==> src/rtl/fft_power_seq_pkg.sv <==
// fft_power_seq_pkg: shared constants, state encoding and MAC step decode
package fft_power_seq_pkg;

    localparam int NBINS  = 32;
    localparam int NOUT   = 17;
    localparam int NSTEPS = 64;

    typedef enum logic [1:0] {IDLE, COMP, EMIT} state_t;

    typedef struct packed {
        logic [4:0] bin;
        logic       imag;
        logic       mirror;
        logic       first;
    } step_t;

    // Bins 0 and 16 take two terms (r, i); bins 1..15 take four (r_k, i_k, r_32-k, i_32-k)
    function automatic step_t step_dec(input logic [5:0] s);
        step_t      d;
        logic [5:0] t;
        logic       edge_bin;
        t        = s - 6'd2;
        edge_bin = (s < 6'd2) || (s >= 6'd62);
        d.bin    = (s < 6'd2) ? 5'd0 : (s >= 6'd62) ? 5'd16 : 5'(t[5:2]) + 5'd1;
        d.imag   = s[0];
        d.mirror = !edge_bin && t[1];
        d.first  = edge_bin ? !s[0] : (t[1:0] == 2'd0);
        return d;
    endfunction

endpackage

==> src/rtl/fft_power_seq_sq_acc.sv <==
// fft_sq_acc: signed square of one sample added to a selectable accumulator base
module fft_sq_acc #(
    parameter int W  = 4,
    parameter int AW = 2*W+1
) (
    input  logic signed [W-1:0]  x_i,
    input  logic        [AW-1:0] acc_i,
    input  logic                 first_i,
    output logic        [AW-1:0] sum_o
);

    logic signed [2*W-1:0] xe;
    logic signed [2*W-1:0] sq;

    assign xe    = {{W{x_i[W-1]}}, x_i};
    assign sq    = xe * xe;
    assign sum_o = (first_i ? '0 : acc_i) + AW'($unsigned(sq));

endmodule

==> src/rtl/fft_power_seq.sv <==
// fft_power_seq: time-multiplexed averaged one-sided power of a 32-bin FFT frame
module fft_power_seq
    import fft_power_seq_pkg::*;
#(
    parameter int W        = 4,
    parameter int AVG_LOG2 = 2
) (
    input  logic               clk,
    input  logic               arst,
    input  logic               clr,
    input  logic               frm_valid,
    output logic               frm_ready,
    input  logic [NBINS*W-1:0] fft_r,
    input  logic [NBINS*W-1:0] fft_i,
    output logic               pwr_valid,
    input  logic               pwr_ready,
    output logic [2*W+2:0]     pwr_data,
    output logic [4:0]         pwr_idx,
    output logic               pwr_last,
    output logic               busy
);

    localparam int AW = 2*W+1+AVG_LOG2;
    localparam int FW = AVG_LOG2 > 0 ? AVG_LOG2 : 1;
    localparam int DW = 2*W+3;
    localparam logic [FW-1:0] FLAST = FW'((1 << AVG_LOG2) - 1);
    localparam logic [4:0]    ILAST = 5'(NOUT-1);

    state_t               state_q, state_d;
    logic [5:0]           step_q, step_d;
    logic [FW-1:0]        fcnt_q, fcnt_d;
    logic [4:0]           idx_q, idx_d;
    logic                 frm_ready_q, frm_ready_d;
    logic                 pwr_valid_q, pwr_valid_d;
    logic [DW-1:0]        pwr_data_q, pwr_data_d;
    logic                 pwr_last_q, pwr_last_d;
    logic                 busy_q, busy_d;
    logic [NBINS*W-1:0]   buf_r_q, buf_i_q;
    logic [AW-1:0]        acc_q [NOUT];
    step_t                dec;
    logic [4:0]           src;
    logic signed [W-1:0]  x;
    logic [AW-1:0]        sum;
    logic                 accept;
    logic                 emit_hs;

    assign dec     = step_dec(step_q);
    assign src     = dec.mirror ? 5'(NBINS - int'(dec.bin)) : dec.bin;
    assign x       = dec.imag ? buf_i_q[src*W +: W] : buf_r_q[src*W +: W];
    assign accept  = frm_valid && frm_ready_q && !clr;
    assign emit_hs = pwr_valid_q && pwr_ready;

    // The first term of a bin in the first frame of a set overwrites stale accumulator contents
    fft_sq_acc #(.W(W), .AW(AW)) u_mac (
        .x_i    (x),
        .acc_i  (acc_q[dec.bin]),
        .first_i(dec.first && fcnt_q == '0),
        .sum_o  (sum)
    );

    // Next-state and registered-output decode; clr overrides everything including a handshake
    always_comb begin
        state_d = state_q;
        step_d  = step_q;
        fcnt_d  = fcnt_q;
        idx_d   = idx_q;
        if (clr) begin
            state_d = IDLE;
            step_d  = '0;
            fcnt_d  = '0;
            idx_d   = '0;
        end else if (state_q == IDLE) begin
            state_d = accept ? COMP : IDLE;
            step_d  = '0;
        end else if (state_q == COMP) begin
            step_d = step_q + 6'd1;
            if (step_q == 6'(NSTEPS-1)) begin
                state_d = fcnt_q == FLAST ? EMIT : IDLE;
                fcnt_d  = fcnt_q == FLAST ? fcnt_q : fcnt_q + 1'b1;
                idx_d   = '0;
            end
        end else if (emit_hs) begin
            state_d = idx_q == ILAST ? IDLE : EMIT;
            fcnt_d  = idx_q == ILAST ? '0 : fcnt_q;
            idx_d   = idx_q == ILAST ? '0 : idx_q + 1'b1;
        end
        frm_ready_d = state_q == IDLE && state_d == IDLE;
        pwr_valid_d = state_q == EMIT && state_d == EMIT;
        pwr_data_d  = pwr_valid_d ? DW'(acc_q[idx_d] >> AVG_LOG2) : '0;
        pwr_last_d  = pwr_valid_d && idx_d == ILAST;
        busy_d      = state_d != IDLE;
    end

    // Control state and registered outputs
    always_ff @(posedge clk or posedge arst) begin
        if (arst) begin
            state_q     <= IDLE;
            step_q      <= '0;
            fcnt_q      <= '0;
            idx_q       <= '0;
            frm_ready_q <= 1'b0;
            pwr_valid_q <= 1'b0;
            pwr_data_q  <= '0;
            pwr_last_q  <= 1'b0;
            busy_q      <= 1'b0;
        end else begin
            state_q     <= state_d;
            step_q      <= step_d;
            fcnt_q      <= fcnt_d;
            idx_q       <= idx_d;
            frm_ready_q <= frm_ready_d;
            pwr_valid_q <= pwr_valid_d;
            pwr_data_q  <= pwr_data_d;
            pwr_last_q  <= pwr_last_d;
            busy_q      <= busy_d;
        end
    end

    // Frame capture and per-bin accumulation
    always_ff @(posedge clk) begin
        if (accept) begin
            buf_r_q <= fft_r;
            buf_i_q <= fft_i;
        end
        if (state_q == COMP && !clr) acc_q[dec.bin] <= sum;
    end

    assign frm_ready = frm_ready_q;
    assign pwr_valid = pwr_valid_q;
    assign pwr_data  = pwr_data_q;
    assign pwr_idx   = idx_q;
    assign pwr_last  = pwr_last_q;
    assign busy      = busy_q;

endmodule

==> config.mk <==
export PLATFORM = ihp-sg13g2
export DESIGN_NAME = fft_power_seq
export DESIGN_NICKNAME = d
export VERILOG_FILES = /design/src/rtl/fft_power_seq_pkg.sv /design/src/rtl/fft_power_seq_sq_acc.sv /design/src/rtl/fft_power_seq.sv
export SDC_FILE = /design/constraint.sdc
export NUM_CORES = 1
export LEC_CHECK = 0
export BUFFER_PORTS_ARGS = -buffer_cell sg13g2_buf_1
export CAP_MARGIN = 0
export CORE_ASPECT_RATIO = 0.75
export CORE_MARGIN = 18
export CORE_UTILIZATION = 30
export DETAILED_ROUTE_END_ITERATION = 8
export PLACE_DENSITY = 0.55
export REMOVE_ABC_BUFFERS = 1
export SYNTH_ARGS = -nofsm -noshare
export SYNTH_HDL_FRONTEND = slang
export SYNTH_HIERARCHICAL = 1
export SYNTH_SLANG_ARGS = --single-unit
==> constraint.sdc <==
create_clock -name clk -period 3.54 [get_ports clk]
set_input_delay 0.177 -clock clk [delete_from_list [all_inputs] [get_ports clk]]
set_output_delay 0.177 -clock clk [all_outputs]
set_load 0.05 [all_outputs]
==> ihp-sg13g2_excerpts/config.mk <==
# Excerpt of ihp-sg13g2/config.mk
# The design's config.mk overrides what is set with ?=.
export DONT_USE_CELLS += \
sg13g2_lgcp_1 \
sg13g2_sighold \
sg13g2_slgcp_1 \
sg13g2_dfrbp_2
export CORE_MARGIN ?= 17.5
export PLACE_DENSITY ?= 0.65
export MIN_ROUTING_LAYER    ?= Metal2
export MAX_ROUTING_LAYER    ?= Metal5
==> ihp-sg13g2_excerpts/tech.lef <==
# Excerpt of ihp-sg13g2/lef/sg13g2_tech.lef
LAYER Metal2
  TYPE ROUTING ;
  DIRECTION VERTICAL ;
  PITCH 0.48 ;
  WIDTH 0.20 ;
END Metal2
LAYER Metal3
  TYPE ROUTING ;
  DIRECTION HORIZONTAL ;
  PITCH 0.42 ;
  WIDTH 0.20 ;
END Metal3
LAYER Metal4
  TYPE ROUTING ;
  DIRECTION VERTICAL ;
  PITCH 0.48 ;
  WIDTH 0.20 ;
END Metal4
LAYER Metal5
  TYPE ROUTING ;
  DIRECTION HORIZONTAL ;
  PITCH 0.42 ;
  WIDTH 0.20 ;
END Metal5
# Excerpt of ihp-sg13g2/lef/sg13g2_stdcell.lef
SITE CoreSite
  CLASS CORE ;
  SIZE 0.48 BY 3.78 ;
END CoreSite
==> ihp-sg13g2_excerpts/setRC.tcl <==
# Excerpt of ihp-sg13g2/setRC.tcl
# Resistance in kohm and capacitance in pF, per um of wire. Final timing uses extracted values instead.
set_layer_rc -layer Metal2 -resistance 2.53519E-03 -capacitance 1.69121E-04
set_layer_rc -layer Metal3 -resistance 1.54329E-03 -capacitance 1.82832E-04
set_layer_rc -layer Metal4 -resistance 6.31424E-04 -capacitance 1.66454E-04
set_layer_rc -layer Metal5 -resistance 6.84051E-04 -capacitance 8.57431E-05
set_wire_rc -signal -resistance 2.07259E-03 -capacitance 1.73072E-04
set_wire_rc -clock -resistance 2.48603E-03 -capacitance 1.44812E-04
==> ihp-sg13g2_excerpts/cells.lib <==
/* An excerpt, not the whole library; the values are those that the flow read. Cells: for some kinds
   of gate, the type with the most instances after synthesis of run 1. Some cells of the worst setup
   path after synthesis of run 1 are included. Delay tables are given for some arcs of that path. Of
   an arc's conditions, only those that set its delay on the path are kept. The other tables are
   samples, cut to their first index points. Other cells, attributes and tables are omitted. */
/* ihp-sg13g2/lib/sg13g2_stdcell_typ_1p20V_25C.lib */
library (sg13g2_stdcell_typ_1p20V_25C) {
  delay_model : table_lookup;
  capacitive_load_unit (1,pf);
  leakage_power_unit : "1pW";
  time_unit : "1ns";
  voltage_unit : "1V";
  input_threshold_pct_fall : 50;
  input_threshold_pct_rise : 50;
  nom_temperature : 25;
  nom_voltage : 1.2;
  output_threshold_pct_fall : 50;
  output_threshold_pct_rise : 50;
  slew_lower_threshold_pct_fall : 20;
  slew_lower_threshold_pct_rise : 20;
  slew_upper_threshold_pct_fall : 80;
  slew_upper_threshold_pct_rise : 80;
  operating_conditions (sg13g2_stdcell_typ_1p20V_25C) {
    process : 1;
    temperature : 25;
    voltage : 1.2;
  }
  power_lut_template (POWER_7x7ds1) {
    variable_1 : input_transition_time;
    variable_2 : total_output_net_capacitance;
  }
  lu_table_template (TIMING_DELAY_7x7ds1) {
    variable_1 : input_net_transition;
    variable_2 : total_output_net_capacitance;
  }
  power_lut_template (passive_POWER_7x1ds1) {
    variable_1 : input_transition_time;
  }
  cell (sg13g2_a22oi_1) {
    area : 10.8486;
    pin (Y) {
      direction : "output";
      function : "!((A1*A2)+(B1*B2))";
      timing () {
        related_pin : "A1";
        timing_sense : negative_unate;
        timing_type : combinational;
        when : "(A2 * B1)";
        cell_rise (TIMING_DELAY_7x7ds1) {
          index_1 ("0.0186, 0.0966, 0.174, 0.3294, 0.6408, 1.263, 2.5074");
          index_2 ("0.001, 0.0234, 0.039, 0.0648, 0.108, 0.18, 0.3");
          values ( \
            "0.0540753, 0.18555, 0.275741, 0.42466, 0.673304, 1.08868, 1.77972", \
            "0.082028, 0.218856, 0.30942, 0.458536, 0.708053, 1.12288, 1.8149", \
            "0.0986505, 0.246579, 0.337953, 0.48735, 0.737021, 1.15301, 1.84438", \
            "0.11957, 0.295256, 0.392474, 0.545019, 0.79541, 1.21098, 1.90293", \
            "0.143134, 0.372397, 0.485575, 0.65223, 0.911946, 1.33081, 2.02332", \
            "0.166266, 0.481339, 0.623826, 0.822824, 1.11447, 1.55669, 2.25885", \
            "0.194289, 0.6241, 0.817698, 1.07641, 1.43095, 1.94219, 2.70033" \
          );
        }
      }
    }
    pin (A1) {
      direction : "input";
      capacitance : 0.00310361;
    }
    pin (A2) {
      direction : "input";
      capacitance : 0.00309569;
    }
    pin (B1) {
      direction : "input";
      capacitance : 0.00303787;
    }
    pin (B2) {
      direction : "input";
      capacitance : 0.00301539;
    }
  }
  cell (sg13g2_dfrbpq_1) {
    area : 48.9888;
    cell_leakage_power : 510.516;
    pin (Q) {
      direction : "output";
      function : "IQ";
    }
    pin (CLK) {
      direction : "input";
      capacitance : 0.00276968;
      internal_power () {
        rise_power (passive_POWER_7x1ds1) {
          index_1 ("0.0186, 0.0966, 0.174");
          values ( \
            "0.0110468, 0.0106605, 0.0106869" \
          );
        }
      }
    }
    pin (D) {
      direction : "input";
      capacitance : 0.00141962;
    }
    pin (RESET_B) {
      direction : "input";
      capacitance : 0.00508666;
    }
    ff (IQ,IQN) {
      clear : "RESET_B'";
      clocked_on : "CLK";
      next_state : "D";
    }
  }
  cell (sg13g2_mux2_1) {
    area : 18.144;
    cell_leakage_power : 246.339;
    pin (X) {
      direction : "output";
      function : "(!S*A0)+(S*A1)";
      internal_power () {
        related_pin : "S";
        rise_power (POWER_7x7ds1) {
          index_1 ("0.0186, 0.0966");
          index_2 ("0.001, 0.0234");
          values ( \
            "0.00907677, 0.00945737", \
            "0.00898543, 0.00934673" \
          );
        }
      }
    }
    pin (A0) {
      direction : "input";
      capacitance : 0.00278055;
    }
    pin (A1) {
      direction : "input";
      capacitance : 0.00288461;
    }
    pin (S) {
      direction : "input";
      capacitance : 0.00505031;
    }
  }
  cell (sg13g2_nand2_1) {
    area : 7.2576;
    cell_leakage_power : 81.2456;
    pin (Y) {
      direction : "output";
      function : "!(A*B)";
    }
    pin (A) {
      direction : "input";
      capacitance : 0.00288593;
    }
    pin (B) {
      direction : "input";
      capacitance : 0.00297812;
    }
  }
  cell (sg13g2_nor2_1) {
    area : 7.2576;
    cell_leakage_power : 82.9235;
    pin (Y) {
      direction : "output";
      function : "!(A+B)";
    }
    pin (A) {
      direction : "input";
      capacitance : 0.00304068;
    }
    pin (B) {
      direction : "input";
      capacitance : 0.00291906;
    }
  }
  cell (sg13g2_nor2b_2) {
    area : 12.7008;
    pin (Y) {
      direction : "output";
      function : "!(A+!B_N)";
      timing () {
        related_pin : "B_N";
        timing_sense : positive_unate;
        timing_type : combinational;
        cell_fall (TIMING_DELAY_7x7ds1) {
          index_1 ("0.0186, 0.0966, 0.174, 0.3294, 0.6408, 1.263, 2.5074");
          index_2 ("0.001, 0.0468, 0.078, 0.1296, 0.216, 0.36, 0.6");
          values ( \
            "0.0700496, 0.129777, 0.165906, 0.225027, 0.323606, 0.48757, 0.760409", \
            "0.10684, 0.167617, 0.203814, 0.262942, 0.361491, 0.525297, 0.798196", \
            "0.131482, 0.193655, 0.229943, 0.288948, 0.387458, 0.551188, 0.823979", \
            "0.167015, 0.232196, 0.268586, 0.327501, 0.425947, 0.58955, 0.86224", \
            "0.215332, 0.287361, 0.323522, 0.382323, 0.480558, 0.643812, 0.916196", \
            "0.274089, 0.357559, 0.395418, 0.454866, 0.552959, 0.715062, 0.986886", \
            "0.34411, 0.448151, 0.490401, 0.55192, 0.649445, 0.813403, 1.08365" \
          );
        }
      }
    }
    pin (A) {
      direction : "input";
      capacitance : 0.00567165;
    }
    pin (B_N) {
      direction : "input";
      capacitance : 0.00268047;
    }
  }
  cell (sg13g2_o21ai_1) {
    area : 9.072;
    cell_leakage_power : 126.64;
    pin (Y) {
      direction : "output";
      function : "!((A1+A2)*B1)";
    }
    pin (A1) {
      direction : "input";
      capacitance : 0.00337155;
    }
    pin (A2) {
      direction : "input";
      capacitance : 0.0033406;
    }
    pin (B1) {
      direction : "input";
      capacitance : 0.00320963;
    }
  }
}
# Yosys cells after proc, flatten, opt, wreduce, memory -nomap -nowiden
# Memories as Yosys holds them, arrays and structs flattened.
# Index checks and enable logic that the tools add are counted.
# totals
n_memories	1
register_bits	284
input_bits	261
mem_bits_rw	187
word_cells	89
out_inout_bits	20
# op_classes
n_addsub	7
multipliers	1
eq_ne	10
n_mux	33
magnitude_cmp	2
n_reduce_logical	22
shift	2
# mem_list
name	words	width	rd	rd_clocked_by_memory_dff	wr	line_no	source
acc_q	17	11	2	0	1	fft_power_seq.sv:39	logic [AW-1:0] acc_q [NOUT];
# op_table
op	n
$shiftx A128 B8 Y4	2
$mux W5	9
$mux W2	14
$mux W6	3
$add A11 B8 Y11	1
$mux W11	1
$eq A5 B5 Y1 const B	2
$logic_and A1 B1 Y1	9
$mux W9	1
$reduce_bool A3 Y1	3
$logic_not A2 Y1	4
$mul A4 B4 Y8	1
$add A6 B1 Y6 const B	1
$eq A2 B2 Y1 const B	3
$eq A6 B6 Y1 const B	1
$ge A6 B6 Y1 const B	1
$lt A6 B2 Y1 const B	1
$sub A6 B2 Y6 const B	1
$add A4 B1 Y5 const B	1
$add A5 B1 Y5 const B	1
$reduce_and A5 Y1	1
$sub A1 B5 Y5 const A	1
$mux W1	4
$mux W4	1
other kinds (8)	10

# Longest topological paths before layout
# Gate-level depths: netlist of run 1.
# depth
ltp_word	10
ltp_mapped	24
mapped_depth_nobuf	16

# By module
# Netlist of run 1, hierarchy kept.
# modules_own_cells
mod	n_inst	seq_area_each_um2	area_per_inst_um2	cells_per_inst
fft_power_seq	1	23073.7	43447.1	1870
fft_sq_acc	1	0.0	878.0	87

# Worst setup path before layout of run 1
# No wires, ideal clock.
# synth_path
kind	register to register
from	register step_q[1]
to	memory acc_q[14][10] (netlist bit)
synth_period_minus_slack_ns	2.981
setup_time_ns	0.118
path_stages_with_launch	22
arrival_time_ns	2.863
path_slack_ns	0.559
path_buffers	6
required_ns	3.422
cell_sequence	dfrbpq_1 buf_8 buf_16 nor2b_2 a21o_2 xnor2_1 buf_8 buf_4 mux2_1 mux4_1 a221oi_1 a22oi_1 xor2_1 and2_1 a22oi_1 a21oi_1 o21ai_1 o21ai_1 a21oi_2 buf_1 buf_1 mux2_1
# synth_via
elab_chain_len	10
elab_cells_between_ends	21
classes_between	4 x add/sub; 1 x mul; 2 x order compare; 2 x shift; 6 x mux; 5 x reduce/logical; 1 x memory
# synth_lines
element	line_no	source
start: declaration	fft_power_seq.sv:30	logic [5:0] step_q, step_d;
start signal: assignment	fft_power_seq.sv:108	step_q <= step_d;
$sub A6 B2 Y6	fft_power_seq_pkg.sv:22	t = s - 6'd2;
$add A4 B1 Y5	fft_power_seq_pkg.sv:24	d.bin = (s < 6'd2) ? 5'd0 : (s >= 6'd62) ? 5'd16 : 5'(t[5:2]) + 5'd1;
$mux W5 (2 in series)	fft_power_seq_pkg.sv:24	
$sub A1 B5 Y5	fft_power_seq.sv:48	assign src = dec.mirror ? 5'(NBINS - int'(dec.bin)) : dec.bin;
$mux W5 (*)	fft_power_seq.sv:48	
$shiftx A128 B8 Y4	fft_power_seq.sv:49	assign x = dec.imag ? buf_i_q[src*W +: W] : buf_r_q[src*W +: W];
$mux W4 (*)	fft_power_seq.sv:49	
net x[2]	fft_power_seq.sv:42	logic signed [W-1:0] x;
$mul A4 B4 Y8 (*)	fft_power_seq_sq_acc.sv:16	assign sq = xe * xe;
$add A11 B8 Y11 (*)	fft_power_seq_sq_acc.sv:17	assign sum_o = (first_i ? '0 : acc_i) + AW'($unsigned(sq));
net sum[10]	fft_power_seq.sv:43	logic [AW-1:0] sum;
end: declaration	fft_power_seq.sv:39	
# Mark *: on every way through the listed nets, which the timed path passes. The rest lies on a longest branch.

# Worst setup path after layout of run 1
# layout_path
from	register step_q[2]
to	memory acc_q[6][9] (netlist bit)
# The elaborated chain is that of the path after synthesis.

# The excerpt's cells in the synthesized netlist of run 1
# synth_cell_usage
lib_cell	n	total_area_um2
mux2_1	567	10287.6
dfrbpq_1	471	23073.7
o21ai_1	87	789.3
nand2_1	87	631.4
nor2_1	75	544.3
a22oi_1	68	737.7
nor2b_2	3	38.1
other types (37)	599	8222.9
total	1957	44325.0

# Slew, load and delay along the worst setup path after synthesis of run 1
# No wires, ideal clock.
# synth_launch
kind	register to register
launch_clk_at_ns	0.0000
# synth_arcs
lib_cell	arc	edge_in_out	input_slew_ns	fanout	load_cap_pF	arc_delay_ns
dfrbpq_1	CLK -> Q	rise -> fall	0.0000	1	0.0084	0.1635
buf_8	A -> X	fall -> fall	0.0358	3	0.0221	0.0787
buf_16	A -> X	fall -> fall	0.0244	10	0.0348	0.0719
nor2b_2	B_N -> Y	fall -> fall	0.0227	4	0.0117	0.0860
a21o_2	B1 -> X	fall -> fall	0.0360	2	0.0101	0.1388
xnor2_1	B -> Y	fall -> rise	0.0414	1	0.0087	0.1020
buf_8	A -> X	rise -> rise	0.1058	8	0.0527	0.1172
buf_4	A -> X	rise -> rise	0.0427	10	0.0509	0.1247
mux2_1	S -> X	rise -> fall	0.0671	1	0.0027	0.1644
mux4_1	A1 -> X	fall -> fall	0.0346	1	0.0030	0.1750
a221oi_1	A2 -> Y	fall -> rise	0.0384	1	0.0031	0.1449
a22oi_1	B2 -> Y	rise -> fall	0.1096	5	0.0189	0.1537
xor2_1	A -> X	fall -> fall	0.1392	4	0.0115	0.1569
and2_1	A -> X	fall -> fall	0.1154	1	0.0031	0.1005
a22oi_1	A1 -> Y	fall -> rise	0.0242	4	0.0150	0.1383
a21oi_1	A2 -> Y	rise -> fall	0.1637	1	0.0033	0.1006
o21ai_1	A1 -> Y	fall -> rise	0.0567	7	0.0232	0.2380
o21ai_1	A1 -> Y	rise -> fall	0.2601	1	0.0059	0.1304
a21oi_2	A1 -> Y	fall -> rise	0.0822	1	0.0023	0.0668
buf_1	A -> X	rise -> rise	0.0437	8	0.0220	0.1223
buf_1	A -> X	rise -> rise	0.0985	10	0.0291	0.1656
mux2_1	A0 -> X	rise -> rise	0.1268	1	0.0014	0.1233
# synth_path_end
arrival_time_ns	2.8634
required_ns	3.4220
path_slack_ns	0.5586

==> results of run 1 <==
==> worst max path at each step <==
stage	start	endpoint	slack [ns]	depth (start not counted)
final	step_q[2]	acc_q[6][9]	0.15	19
after floorplan	frm_ready	busy	-5.82	4
after global placement	step_q[1]	acc_q[14][7]	-0.06	19
after CTS	step_q[1]	acc_q[9][7]	0.04	20
after detailed placement	step_q[1]	acc_q[11][8]	-0.12	21
after global routing	step_q[3]	acc_q[3][5]	-0.03	23
==> registers in the layout (all words and copies together), names as in the netlist <==
signal,count
frm_ready,1
buf_i_q,128
pwr_last,1
buf_r_q,128
acc_q,187
pwr_idx,5
fcnt_q,2
step_q,6
pwr_data,9
busy,1
state_q,2
pwr_valid,1
==> repair_timing <==
action                                  CTS  global route
gates resized for setup                   1            15
hold buffers                            180            52
cloned                                    0             0
endpoints found under the setup margin  105           127
hold endpoints to repair                180            52
pin swaps                                 0            14
setup buffers                             5            16
==> cell type report <==
class	count	area share
clock buffers	81	0.0639
clock inverters	1	0.0000946
inverters	22	0.00259
multi-input cells	1276	0.329
flip-flops and latches	471	0.401
tie cells	445	0.0561
repair buffers	813	0.147
==> cell usage in the layout, fill, tap and decap left out, types with 11 or more instances in the layout <==
cell and instances:
nand2_1 87, xnor2_1 14, nor2_1 73, a22oi_1 68, nand3_1 28, nand2b_1 26
a221oi_1 19, a21o_1 11, and2_1 24, nor3_1 39, buf_16 81, a21oi_1 70
dfrbpq_1 470, dlygate4sd3_1 232, buf_2 38, tiehi 443, inv_1 17, buf_1 512
nor4_1 13, buf_8 19, or2_1 20, o21ai_1 87, mux4_1 64, mux2_1 567
buf_4 12
==> cells by family (layout without fill, tap and decap cells) <==
logic type | count (synthesis) | after routing | synth area share
multiplexers | 631 | 631 | 0.287
buffers and inverters | 208 | 917 | 0.0529
other | 2 | 445 | 0.000327
XOR/XNOR | 24 | 24 | 0.00786
AND/OR/NAND/NOR | 361 | 361 | 0.0716
AO/OA/AOI/OAI | 260 | 260 | 0.0597
flip-flops | 471 | 471 | 0.521
==> per-stage QoR <==
stage | total power, mW | area, sq um | setup TNS, ns | worst slack, ns
4_1_cts | 15.1 | 56500 | 0 | 0.0356
5_1_grt | 15.6 | 57500 | -0.204 | -0.0280
3_3_place_gp | 9.87 | 49800 | -2.04 | -0.0590
2_1_floorplan | 9.77 | 45300 | -1809.37 | -5.82
3_5_place_dp | 9.90 | 49800 | -7.24 | -0.124
6_report | 15.1 | 57500 | 0 | 0.146
==> layer usage <==
layer   part of all wire  track usage  up-vias
Metal1                 -            -     9419
Metal2              0.50        0.180     8699
Metal3              0.49        0.147      282
Metal4             0.014    0.0000233        2
Metal5           0.00014            0        -
==> power groups by stage <==
stage                     logic, mW  clock network, mW  registers, mW
after detailed placement       1.46                  0           8.44
after global placement         1.44                  0           8.44
final                          1.68               5.05           8.38
after floorplan                1.48                  0           8.29
after global routing           1.83               5.30           8.44
after CTS                      1.60               5.10           8.39
==> critical path: stages, from the launching register on <==
cell and delay (ns):
dfrbpq_1 0.20, buf_1 0.18, xor2_1 0.31, buf_1 0.24, nand3_1 0.24, nor3_1 0.42, nor3_1 0.15, nand4_1 0.08
buf_4 0.12, nor2b_1 0.12, and2_1 0.12, a22oi_1 0.12, o21ai_1 0.12, o21ai_1 0.12, buf_8 0.11, or3_1 0.16
a21oi_2 0.16, buf_1 0.12, buf_1 0.08, mux2_1 0.10
==> metrics.cfg, run 1 <==
[synthesis]
yosys_warnings = 4
synth_flop_cell = dfrbpq_1
synth_area_leader_cell = dfrbpq_1
syn_inst = 1957
ys_ff_latch = 471
yosysTopAreaCellShare = 0.521
synthesis.area_sq_um = 44300
synth_commonest_cells = mux2_1, dfrbpq_1, nand2_1, o21ai_1, nor2_1
ys_types = 44
yosysSeqAreaShare = 0.521
syn_avg_cell_area_sq_um = 22.7
synth.area.top_cells = dfrbpq_1, mux2_1, mux4_1, o21ai_1, a22oi_1
synth.most_common_cell = mux2_1

[pwr]
p_leak_nw = 5960
ir_worst_vdd_v = 0.00563
switching_share = 0.181
p_clk_frac = 0.334
switchingPower_mw = 2.74
seq_power_share = 0.555
cellPowerDensity_nw_per_um2 = 263
intPower_mw = 12.4
combPwrFrac = 0.111

[floorplan]
io_pins = 281
start_util = 0.304
die_h_um = 369
num_rows = 87
die-area_sq_um = 177000
die_w_um = 480
coreArea_sq_um = 146000
tap_cells = 0

[setup_path]
start_kind = flip-flop
r2r_cells = 19
crit_fanout = 7
timing.rr.start = step_q[2]
cp.required_ns = 3.75
end_kind = flip-flop
r2r_end = acc_q[6][9]
rrSetupSlack_ns = 0.15
cp.arrival_ns = 3.60
crit_type = reg2reg

[placement]
port_buffers = 278
place_inst = 2774
dpl.hpwl_um = 88000
gp_congestion = 0.522

[routing]
wl_metal3_um = 55900
dr.first_iter.drc_count = 866
via_per_inst = 5.92
drc = 0
metal2_length_um = 56600
route.metal4.wl_um = 1560
antenna_left = 0
routed_wl_um = 114000
vias = 18400
firstDrtPassIters = 5
drt-wirelength-per-cell_um = 36.7

[global_routing]
grt_use_total = 0.0812
grt_start_max_net_pins = 17
grt_pass1_wl_um = 162000
antenna_found_initial = 0
overflow = 0
first_global_vias = 20000

[clocking]
ctsHtreeMaxLevel = 4
clkTransAtPathRegs_ns = 0.03
clock-sinks = 471
cts_buffer_depth = 3
insertion_delay_ns = 0.34
numCtsBuffers = 76
cts_tree = built
cts-root-buf = buf_16

[timing]
maxSlewHeadroom = 0.714
fin_hold_ws_ns = 0.0467
tightest_slew_ns = 0.717
skew_ns = 0.0129
setup_viol = 0
clock.fmax_ghz = 0.295
slew_viol_final = 0
finalCritPeriodShare = 0.959
drv_fanout = 1
hold_viol_final = 0
fin_crit_ns = 3.39

[final_layout]
ff_latch_area_sq_um = 23100
num-nets-final = 3366
area_delta_synth_final_pct = 29.8
utilization = 0.394
final_cells = 3109
drive_above_1_share = 0.0585
fill_cells = 8640
antenna_cells = 0
multi_input_area_sq_um = 18900

[min_path]
hp-start = fft_r[39]
whs_path_depth = 2
hold_end = buf_r_q[39]
min_path_type = in2reg

[status]
status = finished, violations left
violations = fanout limit

[flow_run]
maxCapViolations = 0

Note: power is estimated with default switching activity, not from simulation.
==> run 2, diff against run 1 <==
--- a/config.mk
+++ b/config.mk
@@ -5,13 +5,13 @@
 export SDC_FILE = /design/constraint.sdc
 export NUM_CORES = 1
 export LEC_CHECK = 0
-export BUFFER_PORTS_ARGS = -buffer_cell sg13g2_buf_1
 export CAP_MARGIN = 0
 export CORE_ASPECT_RATIO = 0.75
 export CORE_MARGIN = 18
 export CORE_UTILIZATION = 30
 export DETAILED_ROUTE_END_ITERATION = 8
-export PLACE_DENSITY = 0.55
+export DONT_BUFFER_PORTS = 1
+export PLACE_DENSITY = 0.53
 export REMOVE_ABC_BUFFERS = 1
 export SYNTH_ARGS = -nofsm -noshare
 export SYNTH_HDL_FRONTEND = slang
==> run 2 against run 1 <==
Against the previous run: the run still ends with fanout limit unresolved; cell count down 8.9%; clock power about the same; first-iteration DRC count shrank 2.8%; die area unchanged; critical path type unchanged; critical endpoint is now acc_q[11][6].
==> metrics.cfg, run 2 (synthesis results as in run 1) <==
[floorplan]
tap_cells = 0
num_rows = 87
io_pins = 281
die_w_um = 480
die-area_sq_um = 177000
die_h_um = 369
coreArea_sq_um = 146000
start_util = 0.304

[routing]
antenna_left = 0
vias = 17400
drt-wirelength-per-cell_um = 38.5
firstDrtPassIters = 5
routed_wl_um = 109000
drc = 0
dr.first_iter.drc_count = 842
via_per_inst = 6.13

[placement]
port_buffers = 0
gp_congestion = 0.523
dpl.hpwl_um = 85900

[clocking]
cts_buffer_depth = 3
clock-sinks = 471
insertion_delay_ns = 0.34
ctsHtreeMaxLevel = 4
numCtsBuffers = 76
clkTransAtPathRegs_ns = 0.02
cts-root-buf = buf_16
cts_tree = built

[timing]
setup_viol = 0
tns_ns = 0
fin_hold_ws_ns = 0.127
slew_viol_final = 0
clock.fmax_ghz = 0.297
fin_crit_ns = 3.37
finalCritPeriodShare = 0.952
drv_fanout = 1
hold_viol_final = 0
maxSlewHeadroom = 0.690
skew_ns = 0.0160
tightest_slew_ns = 0.776

[global_routing]
grt_use_total = 0.0785
first_global_vias = 18900
overflow = 0
antenna_found_initial = 0
grt_pass1_wl_um = 156000
grt_start_max_net_pins = 17

[setup_path]
cp.required_ns = 3.75
worst_path_most_repeated_cell = o21ai_1
start_kind = flip-flop
rrSetupSlack_ns = 0.17
cp.arrival_ns = 3.58
cp_top_family = compound AO/OA/AOI/OAI gates
timing.rr.start = step_q[1]
r2r_end = acc_q[11][6]
end_kind = flip-flop
crit_path_cell_trace = buf_1 -> o21ai_1 -> a221oi_1 -> buf_8 -> nand3_1 -> o21ai_1 -> nor3_1 -> buf_1 -> nor4_1 -> a21oi_1 -> buf_2 -> xor2_1 -> buf_1 -> o21ai_1 -> o21ai_1 -> o21ai_1 -> a22oi_1 -> or4_1 -> nand4_1 -> buf_4 -> buf_4 -> mux2_1
worst-path-buf-inv = 7
crit_type = reg2reg
slowest_delay_ns = 0.26
crit_fanout = 8
slowest_stage = nand3_1
r2r_cells = 22

[final_layout]
num-nets-final = 3088
fill_cells = 8742
utilization = 0.383
area_delta_synth_final_pct = 25.9
antenna_cells = 0
largest_reg_flops = 187
largest-register = acc_q
drive_above_1_share = 0.0692
reg_top3 = acc_q: 187 flops, buf_i_q: 128 flops, buf_r_q: 128 flops
mostFrequentLayoutCells = mux2_1, dfrbpq_1, tiehi, dlygate4sd3_1, buf_1
layout_commonest_cell = mux2_1

[pwr]
cellPowerDensity_nw_per_um2 = 269
ir_worst_vdd_v = 0.00450
fin_total_pwr_mw = 15.0
p_leak_nw = 6050

[min_path]
min_path_type = in2async

[status]
status = finished, violations left
violations = fanout limit

[flow_run]
maxCapViolations = 0

==> run 2: cell types whose count changed in the layout (fill, tap and decap cells not counted), moves of 2 or more <==
cell,before,now
nor4_2,2,6
dlygate4sd3_1,232,257
buf_1,512,200
buf_2,38,45
nor4_1,13,9
buf_8,19,21
==> run 2: worst max-delay path by stage <==
stage,start,end,depth (start not counted)
after floorplan,frm_ready,busy,4
after global placement,step_q[2],acc_q[8][6],19
after detailed placement,step_q[3],acc_q[11][6],19
after CTS,step_q[1],acc_q[8][10],22
after global routing,step_q[4],acc_q[11][6],22
final,step_q[1],acc_q[11][6],22
==> run 2: area by class of cell <==
| class | count | area, sq um | share of cell area |
|---|---|---|---|
| clock buffer | 81 | 3670 | 0.0658 |
| clock inverter | 1 | 5.44 | 0.0000975 |
| inverter | 22 | 149 | 0.00267 |
| multi-input combinational | 1276 | 19000 | 0.340 |
| sequential | 471 | 23100 | 0.413 |
| tie | 445 | 3230 | 0.0579 |
| timing repair buffer | 535 | 6730 | 0.121 |
==> run 2: per-stage QoR <==
step           setup WS [ns]  cells  instance area (sq um)
6_report               0.169   2831                  55800
3_5_place_dp         -0.0416   2480                  47700
5_1_grt             -0.00537   2831                  55800
2_1_floorplan          -5.82   2214                  45300
4_1_cts              0.00319   2820                  55600
3_3_place_gp         -0.0295   2480                  47700
==> run 2: repair_timing <==
| action | 4_1_cts | 5_1_grt |
|---|---|---|
| gates resized for setup | 0 | 21 |
| gates cloned | 0 | 0 |
| setup buffers | 1 | 10 |
| hold buffers | 257 | 0 |
| setup endpoints to repair | 47 | 118 |
| pin swaps | 1 | 7 |
| endpoints found under the hold margin | 268 | 0 |
==> run 2: report_power, final <==
| group | switching [mW] | total (mW) | internal [mW] |
|---|---|---|---|
| combinational | 0.700 | 1.64 | 0.941 |
| clock | 1.70 | 5.03 | 3.32 |
| sequential | 0.286 | 8.37 | 8.08 |
| total | 2.68 | 15.0 | 12.3 |
==> run 2: routing by layer <==
metal / vias to the layer above / wire length, um / track usage
Metal2: 8164 / 53000 / 0.172
Metal1: 8876 / - / -
Metal4: 9 / 1950 / 0.00138
Metal3: 310 / 53700 / 0.142
Metal5: - / 209 / 0.000439
==> run 3, diff against run 2 <==
--- a/config.mk
+++ b/config.mk
@@ -6,7 +6,7 @@
 export NUM_CORES = 1
 export LEC_CHECK = 0
 export CAP_MARGIN = 0
-export CORE_ASPECT_RATIO = 0.75
+export CORE_ASPECT_RATIO = 0.9
 export CORE_MARGIN = 18
 export CORE_UTILIZATION = 30
 export DETAILED_ROUTE_END_ITERATION = 8
==> run 3 against run 2 <==
Against the previous run: the flow still finishes with violations (fanout limit); flip-flop and latch count unchanged; count of clock-buffer cells in the layout unchanged; cell count up 0.64%; wire length down 2.5%; worst setup slack better by 0.032 ns; total power down 0.17%; maximum frequency up 0.97%; worst hold slack better by 0.033 ns; design area up 0.64%; via count down 1.7%; sequential share of layout area down 0.26 points; die area down 0.14%; critical path type unchanged; largest power group unchanged.
==> metrics.cfg, run 3 (synthesis results as in run 1) <==
[clocking]
numCtsBuffers = 76
cts-root-buf = buf_16
cts_tree = built
ctsHtreeMaxLevel = 4
insertion_delay_ns = 0.36
cts_buffer_depth = 3
clkTransAtPathRegs_ns = 0.02
clock-sinks = 471

[routing]
dr.first_iter.drc_count = 808
via_per_inst = 5.99
antenna_left = 0
firstDrtPassIters = 5
drc = 0
vias = 17100
drt-wirelength-per-cell_um = 37.3
routed_wl_um = 106000

[setup_path]
cp.required_ns = 3.75
crit_path_cell_trace = buf_1 -> xnor2_1 -> buf_8 -> buf_2 -> buf_4 -> mux2_1 -> o21ai_1 -> nor4_1 -> nor4_1 -> a21oi_2 -> buf_4 -> buf_1 -> nor2_1 -> a22oi_1 -> buf_1 -> nor2_1 -> o21ai_1 -> a22oi_1 -> or4_1 -> nand4_1 -> buf_4 -> buf_2 -> mux2_1
r2r_cells = 23
start_kind = flip-flop
rrSetupSlack_ns = 0.20
cp.arrival_ns = 3.54
slowest_delay_ns = 0.27
slowest_stage = nor4_1
crit_fanout = 8
crit_end = acc_q[8][6]
r2r_end = acc_q[8][6]
end_kind = flip-flop
crit_type = reg2reg
timing.rr.start = step_q[4]
startpoint = step_q[4]

[final_layout]
layout_commonest_cell = mux2_1
mostFrequentLayoutCells = mux2_1, dfrbpq_1, tiehi, dlygate4sd3_1, buf_1
utilization = 0.383
final_cells = 2849
antenna_cells = 0
largest-register = acc_q
num-nets-final = 3106
largest_reg_flops = 187
reg_top3 = acc_q: 187 flops, buf_i_q: 128 flops, buf_r_q: 128 flops
drive_above_1_share = 0.0772
area_delta_synth_final_pct = 26.7

[timing]
fin_ws_ns = 0.202
clock.fmax_ghz = 0.300
tightest_slew_ns = 0.828
maxSlewHeadroom = 0.670
finalCritPeriodShare = 0.943
drv_fanout = 1
skew_ns = 0.0572
tns_ns = 0
fin_crit_ns = 3.34
hold_viol_final = 0
slew_viol_final = 0
setup_viol = 0

[floorplan]
io_pins = 281
die-area_sq_um = 177000
tap_cells = 0
start_util = 0.302
num_rows = 96
coreArea_sq_um = 147000
die_w_um = 441
die_h_um = 401

[status]
violations = fanout limit
status = finished, violations left

[global_routing]
antenna_found_initial = 0
first_global_vias = 18700
overflow = 0
grt_start_max_net_pins = 17
grt_use_total = 0.0768
grt_pass1_wl_um = 153000

[pwr]
fin_total_pwr_mw = 15.0
ir_worst_vdd_v = 0.00402
p_clk_frac = 0.335
switchingPower_mw = 2.64
cellPowerDensity_nw_per_um2 = 267
intPower_mw = 12.4
seq_power_share = 0.556
p_leak_nw = 6100
switching_share = 0.176
combPwrFrac = 0.109

[flow_run]
maxCapViolations = 0

[placement]
post-place-ws_ns = 0.0277
dpl.hpwl_um = 82200
port_buffers = 0
place_inst = 2487
gp_congestion = 0.565

[min_path]
min_path_type = in2reg

run 3: changes by cell type in the layout (fill, tap and decap cells not counted), sizes merged:
cell	previous run	this run
buf	359	377
run 3: routing by layer:
layer	routed length [um]	vias to the layer above	GRT usage	share of wire
Metal1	-	8885	-	-
Metal2	54500	7894	0.180	0.51
Metal3	49700	278	0.131	0.47
Metal4	1800	4	0.00136	0.017
Metal5	55	-	0	0.00052
run 3: power by group through the flow:
stage,clock network (mW),registers [mW],logic [mW]
after floorplan,0,8.29,1.48
after global placement,0,8.39,1.38
after detailed placement,0,8.41,1.40
after CTS,5.08,8.35,1.61
after global routing,5.29,8.41,1.78
final,5.03,8.35,1.63
run 3: what timing repair did:
item | in CTS | in global routing
endpoints found under the hold margin | 267 | 0
gates resized for setup | 0 | 25
setup buffers | 0 | 22
setup endpoints to repair | 0 | 119
hold buffers | 257 | 0
run 3: per-stage QoR:
step / hold slack [ns] / cell area, sq um
3_5_place_dp: 0.267 / 48000
5_1_grt: 0.0975 / 56200
6_report: 0.159 / 56200
3_3_place_gp: 0.262 / 48000
4_1_cts: 0.0789 / 55900
2_1_floorplan: 0.233 / 45300
run 3: final cells by class:
cell class | instances | area, sq um
clock inverters | 1 | 5.44
flip-flops and latches | 471 | 23100
clock buffers | 81 | 3670
repair buffers | 553 | 7110
fillers | 8809 | 90700
multi-input cells | 1276 | 18900
inverters | 22 | 149
tie cells | 445 | 3230
run 3: worst min-delay path by stage:
stage               from         end  slack [ns]  cells past startpoint
finish               clr   pwr_valid        0.16                      3
floorplan            clr   step_q[0]        0.23                      1
CTS                  clr   pwr_valid        0.08                      3
global placement     clr  state_q[1]        0.26                      1
detailed placement   clr   step_q[4]        0.27                      1
global route         clr   pwr_valid         0.1                      3
run 3: critical path: cells and delay by family, from the launching register on:
family,cells,cell delay (ns)
buffers and inverters,9,1.21
AND/OR/NAND/NOR,6,0.75
AO/OA/AOI/OAI,5,0.55
multiplexers,2,0.31
flip-flops,1,0.23
XOR/XNOR,1,0.16
